## src/rtl/reset_pkg.sv

```systemverilog
// Shared types and defaults for the reset sequencer and its input debouncers.
package reset_pkg;

  // Sequencer states, ordered as they are visited on a clean power-up.
  typedef enum logic [2:0] {
    ST_ASSERT,
    ST_WAIT_RELEASE,
    ST_HOLD,
    ST_RELEASE,
    ST_RUNNING
  } state_e;

  localparam int DEFAULT_DEBOUNCE_CLKS = 16;
  localparam int DEFAULT_HOLD_CLKS     = 7;
  localparam int DEFAULT_STAGGER_CLKS  = 4;

  // Width of a down-counter that must hold values up to n.
  function automatic int cnt_width(input int n);
    return $clog2(n) + 1;
  endfunction

endpackage

```

## src/rtl/reset_sequencer_if.sv

```systemverilog
// Request inputs and domain reset outputs of the reset sequencer.
interface reset_sequencer_if #(
  parameter int NUM_SOURCES = 2,
  parameter int NUM_DOMAINS = 3
);
  logic [NUM_SOURCES-1:0] src_i;
  logic [NUM_DOMAINS-1:0] rst_o;
  logic                   done_o;
  logic                   led_reset_o;
  logic [NUM_SOURCES-1:0] cause_o;

  // Sequencer side.
  modport master (
    input  src_i,
    output rst_o, done_o, led_reset_o, cause_o
  );

  // Request sources and reset consumers.
  modport slave (
    output src_i,
    input  rst_o, done_o, led_reset_o, cause_o
  );
endinterface

```

## src/rtl/reset_debounce.sv

```systemverilog
// One reset request input: 2-FF synchroniser, polarity fix-up, debounce.
// The debounced level changes 2 + DEBOUNCE_CLKS edges after a raw edge.
module reset_debounce
  import reset_pkg::*;
#(
  parameter bit ACTIVE_LOW    = 1'b0,
  parameter int DEBOUNCE_CLKS = DEFAULT_DEBOUNCE_CLKS
) (
  input  logic clk_i,
  input  logic reset_i,
  input  logic src_i,
  output logic req_o
);

  localparam int CW = cnt_width(DEBOUNCE_CLKS);

  logic [1:0]    sync;
  logic          req_sync;
  logic [CW-1:0] cnt;

  assign req_sync = sync[1] ^ ACTIVE_LOW;

  // Two-stage synchroniser for the asynchronous raw input.
  always_ff @(posedge clk_i or posedge reset_i) begin
    if (reset_i) begin
      // NOTE: reset to the raw inactive level so no request appears after reset.
      sync <= {2{ACTIVE_LOW}};
    end else begin
      // NOTE: non-blocking so sync[1] takes the old sync[0], forming two stages.
      sync <= {sync[0], src_i};
    end
  end

  // Count consecutive disagreeing cycles down; flip the level when exhausted.
  always_ff @(posedge clk_i or posedge reset_i) begin
    if (reset_i) begin
      cnt   <= '0;
      req_o <= 1'b0;
    end else if (req_sync == req_o) begin
      cnt <= CW'(DEBOUNCE_CLKS - 1);
    end else if (cnt == '0) begin
      req_o <= req_sync;
      cnt   <= CW'(DEBOUNCE_CLKS - 1);
    end else begin
      cnt <= cnt - CW'(1);
    end
  end

endmodule

```

## src/rtl/reset_sequencer.sv

```systemverilog
// Multi-source reset sequencer: asserts all domain resets together and
// releases them one at a time, lowest index first.
module reset_sequencer
  import reset_pkg::*;
#(
  parameter int                     NUM_SOURCES    = 2,
  parameter int                     NUM_DOMAINS    = 3,
  parameter logic [NUM_SOURCES-1:0] SRC_ACTIVE_LOW = NUM_SOURCES'(2'b10),
  parameter int                     DEBOUNCE_CLKS  = DEFAULT_DEBOUNCE_CLKS,
  parameter int                     HOLD_CLKS      = DEFAULT_HOLD_CLKS,
  parameter int                     STAGGER_CLKS   = DEFAULT_STAGGER_CLKS
) (
  input logic               clk_i,
  input logic               reset_i,
  reset_sequencer_if.master bus
);

  localparam int HW = cnt_width(HOLD_CLKS);
  localparam int SW = cnt_width(STAGGER_CLKS);
  localparam int IW = cnt_width(NUM_DOMAINS);

  logic [NUM_SOURCES-1:0] req;
  logic                   req_any;
  state_e                 state;
  logic [HW-1:0]          hold_cnt;
  logic [SW-1:0]          stag_cnt;
  logic [IW-1:0]          dom_idx;

  for (genvar i = 0; i < NUM_SOURCES; i++) begin : g_src
    reset_debounce #(
      .ACTIVE_LOW   (SRC_ACTIVE_LOW[i]),
      .DEBOUNCE_CLKS(DEBOUNCE_CLKS)
    ) u_debounce (
      .clk_i  (clk_i),
      .reset_i(reset_i),
      .src_i  (bus.src_i[i]),
      .req_o  (req[i])
    );
  end

  assign req_any = |req;

  // Sequencer FSM; every output is a register updated alongside the state.
  always_ff @(posedge clk_i or posedge reset_i) begin
    if (reset_i) begin
      state           <= ST_ASSERT;
      hold_cnt        <= '0;
      stag_cnt        <= '0;
      dom_idx         <= '0;
      bus.rst_o       <= '1;
      bus.done_o      <= 1'b0;
      bus.led_reset_o <= 1'b1;
      bus.cause_o     <= '0;
    end else if (req_any && (state == ST_HOLD || state == ST_RELEASE ||
                             state == ST_RUNNING)) begin
      // A new request always wins: re-assert everything, no partial release.
      state           <= ST_WAIT_RELEASE;
      bus.rst_o       <= '1;
      bus.done_o      <= 1'b0;
      bus.led_reset_o <= 1'b1;
      bus.cause_o     <= req;
    end else begin
      case (state)
        ST_ASSERT: begin
          bus.rst_o       <= '1;
          bus.done_o      <= 1'b0;
          bus.led_reset_o <= 1'b1;
          state           <= ST_WAIT_RELEASE;
        end
        ST_WAIT_RELEASE: begin
          if (!req_any) begin
            hold_cnt <= HW'(HOLD_CLKS - 1);
            state    <= ST_HOLD;
          end
        end
        ST_HOLD: begin
          if (hold_cnt == '0) begin
            bus.rst_o[0] <= 1'b0;
            if (NUM_DOMAINS == 1) begin
              bus.done_o      <= 1'b1;
              bus.led_reset_o <= 1'b0;
              state           <= ST_RUNNING;
            end else begin
              dom_idx  <= IW'(1);
              stag_cnt <= SW'(STAGGER_CLKS - 1);
              state    <= ST_RELEASE;
            end
          end else begin
            hold_cnt <= hold_cnt - HW'(1);
          end
        end
        ST_RELEASE: begin
          if (stag_cnt == '0) begin
            bus.rst_o <= bus.rst_o & ~(NUM_DOMAINS'(1) << dom_idx);
            if (dom_idx == IW'(NUM_DOMAINS - 1)) begin
              bus.done_o      <= 1'b1;
              bus.led_reset_o <= 1'b0;
              state           <= ST_RUNNING;
            end else begin
              dom_idx  <= dom_idx + IW'(1);
              stag_cnt <= SW'(STAGGER_CLKS - 1);
            end
          end else begin
            stag_cnt <= stag_cnt - SW'(1);
          end
        end
        ST_RUNNING: begin
          bus.done_o      <= 1'b1;
          bus.led_reset_o <= 1'b0;
        end
        default: state <= ST_ASSERT;
      endcase
    end
  end

endmodule

```

## src/flat_wrapper.sv

```systemverilog
// flat-port wrapper written by rule: the top's interface ports become plain ports
module reset_sequencer_flat import reset_pkg::*;
#(
  parameter int                     NUM_SOURCES    = 2,
  parameter int                     NUM_DOMAINS    = 3,
  parameter logic [NUM_SOURCES-1:0] SRC_ACTIVE_LOW = NUM_SOURCES'(2'b10),
  parameter int                     DEBOUNCE_CLKS  = DEFAULT_DEBOUNCE_CLKS,
  parameter int                     HOLD_CLKS      = DEFAULT_HOLD_CLKS,
  parameter int                     STAGGER_CLKS   = DEFAULT_STAGGER_CLKS
)
  (clk_i, reset_i, bus_src_i, bus_rst_o, bus_done_o, bus_led_reset_o, bus_cause_o);
  reset_sequencer_if #(.NUM_SOURCES(NUM_SOURCES), .NUM_DOMAINS(NUM_DOMAINS)) bus_i ();
  input logic clk_i;
  input logic reset_i;
  input wire logic [$bits(bus_i.src_i)-1:0] bus_src_i;
  output wire logic [$bits(bus_i.rst_o)-1:0] bus_rst_o;
  output wire logic [$bits(bus_i.done_o)-1:0] bus_done_o;
  output wire logic [$bits(bus_i.led_reset_o)-1:0] bus_led_reset_o;
  output wire logic [$bits(bus_i.cause_o)-1:0] bus_cause_o;
  assign bus_i.src_i = bus_src_i;
  assign bus_rst_o = bus_i.rst_o;
  assign bus_done_o = bus_i.done_o;
  assign bus_led_reset_o = bus_i.led_reset_o;
  assign bus_cause_o = bus_i.cause_o;
  reset_sequencer #(.NUM_SOURCES(NUM_SOURCES), .NUM_DOMAINS(NUM_DOMAINS), .SRC_ACTIVE_LOW(SRC_ACTIVE_LOW), .DEBOUNCE_CLKS(DEBOUNCE_CLKS), .HOLD_CLKS(HOLD_CLKS), .STAGGER_CLKS(STAGGER_CLKS)) u_core (.clk_i(clk_i), .reset_i(reset_i), .bus(bus_i));
endmodule
```

## config.mk

```make
export PLATFORM = ihp-sg13g2
export DESIGN_NAME = reset_sequencer_flat
export DESIGN_NICKNAME = d
export VERILOG_FILES = /design/src/rtl/reset_pkg.sv /design/src/rtl/reset_sequencer_if.sv /design/src/rtl/reset_debounce.sv /design/src/rtl/reset_sequencer.sv /design/src/flat_wrapper.sv
export SDC_FILE = /design/constraint.sdc
export NUM_CORES = 1
export LEC_CHECK = 0
export BUFFER_PORTS_ARGS = -buffer_cell sg13g2_buf_2
export CAP_MARGIN = 20
export CORE_MARGIN = 20
export CORE_UTILIZATION = 63
export CTS_CLUSTER_DIAMETER = 200
export DETAILED_ROUTE_END_ITERATION = 8
export PLACE_DENSITY = 0.86
export SKIP_CTS_REPAIR_TIMING = 1
export SLEW_MARGIN = 20
export SYNTH_ARGS = -nofsm -noshare
export SYNTH_HDL_FRONTEND = slang
export SYNTH_SLANG_ARGS = --single-unit
export TNS_END_PERCENT = 20
```

## constraint.sdc

```tcl
create_clock -name clk_i -period 2.17 [get_ports clk_i]
set_input_delay 0.1085 -clock clk_i [delete_from_list [all_inputs] [get_ports clk_i]]
set_output_delay 0.1085 -clock clk_i [all_outputs]
set_load 0.005 [all_outputs]
```

==> flow_metrics.py, run 1 <==
metrics = {
    "run_status": {
        "status": "completed",
    },
    "logic_synthesis": {
        "yosysTopAreaCellShare_pct": 56.64,
        "syn_area_mm2": 0.003114,
        "syn_area_per_cell_um2": 17.69,
        "ys_ff_latch": 36,
        "synth_cell_type_count": 29,
        "synth_common_cells": "36 x dfrbpq_1, 14 x a21oi_1, 14 x inv_1, 14 x nor2_1",
        "synth-seq-area-share_pct": 56.64,
        "ys.flop_type": "dfrbpq_1",
        "synth_area_leaders": "dfrbpq_1 57%, a21oi_1 4.1%, o21ai_1 3.8%, nand3_1 3.5%, nor2_1 3.3%",
        "syn_inst": 176,
        "synth_top_area_cell": "dfrbpq_1",
        "yosysWarnings": 1,
        "syn-num-nets": 180,
        "yosysMostFrequentCell": "dfrbpq_1",
    },
    "clock_tree": {
        "clk_pin_slew_worst_paths_ns": 0.04,
        "clk_path_buf_depth": 2,
        "cts_tree": "done",
        "root_buffer": "buf_4",
        "clock_latency_ns": 0.22,
        "cts_sinks": 36,
        "ctsHtreeMaxLevel": 3,
        "cts_inserted_buffers": 9,
    },
    "power_and_ir_drop": {
        "ir_drop_v": 0.01015,
        "leakagePower_nw": 93.24,
        "p_per_area_mw_per_mm2": 561.8,
    },
    "worst_setup_path": {
        "worst-path-buf-inv": 1,
        "max_stage_delay_ns": 0.22,
        "start_kind": "flip-flop",
        "path_cells": "buf_1 -> nor2b_1 -> nand2_2 -> nor3_1 -> o21ai_1 -> nand3_1",
        "end_kind": "flip-flop",
        "crit_arrival_ns": 1.27,
        "critPathRequiredTime_ns": 2.27,
        "cp_top_family": "simple AND/OR/NAND/NOR gates",
        "slowest_stage": "dfrbpq_1",
        "crit_fanout": 8,
        "path_class": "reg -> reg",
    },
    "sta": {
        "fmax_mhz": 858.0,
        "skew_ns": 0.003903,
        "period_minus_slack_ns": 1.166,
        "max_slew_margin_pct": 89.91,
        "finalCritPeriodShare_pct": 53.71,
        "worst_pin_slew_ns": 0.2530,
        "slew_violations": 0,
        "setup_ws_ns": 1.004,
        "rsz0062_at_grt": "no",
        "hold_violations": 0,
        "setup_viol": 0,
        "drv_fanout": 0,
        "setup_tns_ns": 0,
    },
    "floorplan": {
        "well_tap_count": 0,
        "core_mm2": 0.004503,
        "rows": 17,
        "die_h_um": 110.3,
        "start_util_pct": 69.14,
        "die-area_mm2": 0.01217,
        "pin_count": 11,
        "die_w_um": 110.3,
    },
    "placement": {
        "hpwl_mm": 3.250,
        "place_congestion": 0.4940,
        "io_buffers": 10,
        "pre_cts_slack_ns": 1.036,
    },
    "detailed_routing": {
        "wl_mm": 4.336,
        "route.detailed.drc": 0,
        "drt-initial-drc-count": 142,
        "via_per_inst": 6.439,
        "ant_nets": 0,
        "num_vias": 1320,
        "dr.pass1.iters": 4,
        "avgRoutedWirePerCell_um": 21.15,
    },
    "global_route": {
        "grt_max_degree": 9,
        "grt-ovfl-total": 0,
        "antenna_found_initial": 0,
        "grt_pass1_vias": 1297,
        "track_usage_pct": 5.277,
        "grt_pass1_wl_mm": 7.236,
    },
    "finish": {
        "drive_gt1_share_pct": 12.20,
        "nFillCells": 188,
        "nNetsFinal": 207,
        "syn2layout_area_growth_pct": 7.984,
        "n_antenna_cell": 0,
    },
    "min_path": {
        "hp-class": "in -> async",
    },
    "job": {
        "drv_cap": 0,
    },
}
[registers in the layout (all words and copies together) (netlist names)]
register and flops:
u_core.hold_cnt 4, u_core.stag_cnt 3, u_core.bus.done_o 1, u_core.bus.cause_o 2
u_core.g_src.u_debounce.req_o 2, u_core.g_src.u_debounce.sync 4, u_core.dom_idx 3, u_core.bus.led_reset_o 1
u_core.g_src.u_debounce.cnt 10, u_core.bus.rst_o 3, u_core.state 3
[worst paths after layout]
kind / slack (ns) / depth (start not counted) / end / start
setup reg to reg: 1.00 / 6 / u_core.bus.done_o$_DFFE_PP0P_ / u_core.state[1]$_DFFE_PP0P_
setup / recovery: 1.00 / 6 / u_core.bus.done_o$_DFFE_PP0P_ / u_core.state[1]$_DFFE_PP0P_
hold reg to reg: 0.20 / 0 / u_core.g_src[1].u_debounce.sync[1]$_DFF_PP1_ / u_core.g_src[1].u_debounce.sync[0]$_DFF_PP1_
hold / removal: 0.13 / 2 / u_core.bus.rst_o[0]$_DFFE_PP1P_ / reset_i
max in group asynchronous: 1.49 / 4 / u_core.g_src[1].u_debounce.cnt[1]$_DFF_PP0_ / reset_i
min in group clk_i: 0.20 / 0 / u_core.g_src[1].u_debounce.sync[1]$_DFF_PP1_ / u_core.g_src[1].u_debounce.sync[0]$_DFF_PP1_
[logic make-up after synthesis]
group           count (synthesis)  share of synthesized area, %
simple gates                   78                         22.61
compound gates                 37                         11.89
flops                          36                         56.64
buf+inv                        18                         5.187
xor+xnor                        4                         1.865
mux                             3                         1.807
[cell usage in the layout, fill, tap and decap left out, types with 4 or more instances in the layout]
master / n
dfrbpq_1: 36
nor2b_1: 4
buf_2: 10
nor3_1: 5
buf_1: 8
a21o_1: 7
a21oi_1: 14
xor2_1: 4
or2_1: 5
inv_1: 18
o21ai_1: 13
nand3_1: 12
buf_4: 9
nand2b_1: 7
nand2_1: 13
and2_1: 4
nor2_1: 14
[area by class of cell]
type,count,area (um2),share of cell area (%)
flip-flops and latches,36,1764,52.46
multi-input cells,122,1188,35.35
repair buffers,20,181.4,5.397
clock buffers,9,130.6,3.886
inverters,14,76.20,2.267
clock inverters,4,21.77,0.6476
[metal layers]
| layer | GRT usage [%] | share of wire [%] | routed length [um] |
|---|---|---|---|
| Metal2 | 13.39 | 52 | 2257 |
| Metal4 | 0 | 3.6 | 154 |
| Metal3 | 8.355 | 44 | 1923 |
| Metal5 | 0 | 0 | 0 |
[power by group]
| part | switching, mW | internal [mW] | total (mW) |
|---|---|---|---|
| Sequential | 0.0754 | 1.07 | 1.14 |
| Combinational | 0.246 | 0.190 | 0.436 |
| Clock | 0.154 | 0.157 | 0.312 |
[through the flow]
step                instance area [um2]  util [%]  total power, mW  hold slack [ns]  std cells
floorplan                          3114         -            1.481           0.1407        176
global placement                   3177     70.55            1.561           0.1867        190
detailed placement                 3177     70.55            1.581           0.1870        190
CTS                                3329     73.93            1.889         -0.02942        203
global route                       3362     74.66            1.987           0.1236        205
finish                             3362     74.66            1.889           0.1310        205
[worst register-to-register path, stage by stage, from the launching register on]
cell and delay, ns:
dfrbpq_1 0.22, buf_1 0.17, nor2b_1 0.20, nand2_2 0.11, nor3_1 0.20, o21ai_1 0.11
nand3_1 0.05
Note: power is estimated with default switching activity, not from simulation.
==> run 2: changes to the inputs <==
- CORE_UTILIZATION: 63 -> 53
- PLACE_DENSITY: 0.86 -> 0.77
- clock period: 2.17 -> 1.02 ns (I/O delays scaled with it)
==> run 2 against run 1 <==
Against the previous run:
- non-clock buffer count increased by 20
- worst hold slack got worse by 0.0021 ns
- clock-buffer cell count unchanged
- die area increased by 12%
- critical path type unchanged
- setup slack got worse by 0.98 ns
- critical path depth decreased by 1
- largest cell class unchanged
==> flow_metrics.py, run 2 (synthesis results as in run 1) <==
metrics = {
    "finish": {
        "nFillCells": 271,
        "regMostFlops": "u_core.g_src.u_debounce.cnt",
        "fin_util_pct": 65.11,
        "drive_gt1_share_pct": 17.33,
        "final_common_cell": "dfrbpq_1",
        "multiInputGateArea_mm2": 0.001234,
        "n_antenna_cell": 0,
        "nNetsFinal": 227,
        "top_regs": "u_core.g_src.u_debounce.cnt (10), u_core.g_src.u_debounce.sync (4), u_core.hold_cnt (4)",
        "seq_area_mm2": 0.001769,
        "largest_reg_flops": 10,
        "syn2layout_area_growth_pct": 14.63,
        "final_cell_mix": "33 x dfrbpq_1, 25 x buf_1, 18 x inv_1",
    },
    "global_route": {
        "grt-ovfl-total": 0,
        "track_usage_pct": 4.956,
        "grt_max_degree": 9,
        "grt_pass1_vias": 1362,
        "grt_pass1_wl_mm": 7.668,
        "antenna_found_initial": 0,
    },
    "worst_setup_path": {
        "r2r-start": "u_core.g_src[0].u_debounce.req_o$_DFFE_PP0P_",
        "rr_endpoint": "u_core.hold_cnt[1]$_DFFE_PP0P_",
        "crit_fanout": 4,
        "r2r_slack_ns": 0.02,
        "path_class": "reg -> reg",
        "crit_arrival_ns": 1.09,
        "startpoint": "u_core.g_src[0].u_debounce.req_o$_DFFE_PP0P_",
        "start_kind": "flip-flop",
        "end_kind": "flip-flop",
        "critPathRequiredTime_ns": 1.11,
        "rr_worst_depth": 5,
    },
    "clock_tree": {
        "root_buffer": "buf_4",
        "cts_inserted_buffers": 9,
        "clock_latency_ns": 0.22,
        "clk_path_buf_depth": 2,
        "cts_tree": "done",
        "ctsHtreeMaxLevel": 3,
        "clk_pin_slew_worst_paths_ns": 0.04,
        "cts_sinks": 36,
    },
    "detailed_routing": {
        "dr.pass1.iters": 4,
        "drt-initial-drc-count": 149,
        "avgRoutedWirePerCell_um": 21.17,
        "num_vias": 1410,
        "route.detailed.drc": 0,
        "via_per_inst": 6.267,
        "wl_mm": 4.764,
        "ant_nets": 0,
    },
    "sta": {
        "hold_violations": 0,
        "max_slew_margin_pct": 90.96,
        "rsz0062_at_grt": "yes",
        "period_minus_slack_ns": 0.9996,
        "worst_pin_slew_ns": 0.2268,
        "skew_ns": 0.002519,
        "fmax_mhz": 1000,
        "setup_tns_ns": 0,
        "finalCritPeriodShare_pct": 98.00,
        "drv_fanout": 0,
        "slew_violations": 0,
        "setup_viol": 0,
    },
    "power_and_ir_drop": {
        "p_switching_mw": 1.237,
        "ir_drop_v": 0.007379,
        "switching_share_pct": 27.66,
        "pwr-share-comb_pct": 30.3,
        "seqPwrFrac_pct": 55.2,
        "pwr-share-clk_pct": 14.5,
        "internal-power_mw": 3.235,
        "p_per_area_mw_per_mm2": 1253,
        "leakagePower_nw": 139.5,
    },
    "placement": {
        "hpwl_mm": 3.541,
        "place_congestion": 0.4818,
        "io_buffers": 10,
    },
    "floorplan": {
        "core_mm2": 0.005481,
        "well_tap_count": 0,
        "die_h_um": 116.6,
        "rows": 19,
        "die-area_mm2": 0.01361,
        "start_util_pct": 56.80,
        "pin_count": 11,
        "die_w_um": 116.6,
    },
    "min_path": {
        "hp-class": "in -> async",
    },
    "run_status": {
        "status": "completed",
    },
    "job": {
        "drv_cap": 0,
    },
}
run 2: worst max path at each step:
stage / end / slack, ns
2_1_floorplan: u_core.hold_cnt[1]$_DFFE_PP0P_ / 0.09
3_5_place_dp: u_core.stag_cnt[1]$_DFFE_PP0P_ / -0.03
5_1_grt: u_core.stag_cnt[1]$_DFFE_PP0P_ / -0.03
4_1_cts: u_core.stag_cnt[1]$_DFFE_PP0P_ / -0.05
6_report: u_core.hold_cnt[1]$_DFFE_PP0P_ / 0.02
3_3_place_gp: u_core.stag_cnt[1]$_DFFE_PP0P_ / 0.04
run 2: through the flow:
stage / instance area [um2] / worst slack (ns) / hold slack, ns / instances / total power [mW]
floorplan: 3114 / 0.08692 / 0.08323 / 176 / 3.151
global placement: 3297 / 0.03819 / 0.1433 / 205 / 3.611
detailed placement: 3297 / -0.02722 / 0.1425 / 205 / 3.683
CTS: 3449 / -0.04530 / -0.09217 / 218 / 4.341
global route: 3569 / -0.03254 / 0.1357 / 225 / 4.749
finish: 3569 / 0.02038 / 0.1289 / 225 / 4.472
run 2: cell type report:
class,count,area share [%]
Sequential cell,36,49.57
Multi-Input combinational cell,122,34.57
Timing Repair Buffer,40,9.456
Clock buffer,9,3.660
Inverter,14,2.135
Clock inverter,4,0.6101
run 2: routing by layer:
metal | vias up | wire, um | global-route usage (%)
Metal5 | - | 0 | 0
Metal1 | 725 | - | -
Metal2 | 650 | 2552 | 12.49
Metal3 | 35 | 2043 | 7.917
Metal4 | 0 | 167 | 0
run 2: power groups by stage:
stage / Combinational, mW / Sequential [mW] / Clock (mW)
final: 1.35 / 2.47 / 0.650
after global routing: 1.52 / 2.49 / 0.737
after CTS: 1.23 / 2.44 / 0.670
after detailed placement: 1.22 / 2.46 / 0
after global placement: 1.16 / 2.45 / 0
after floorplan: 0.749 / 2.40 / 0
run 2: critical path, stage by stage, from the launching register on:
cell      delay [ns]
dfrbpq_1        0.19
or2_1           0.16
nor2_2          0.08
nand4_1         0.20
a21o_1          0.16
o21ai_1         0.08
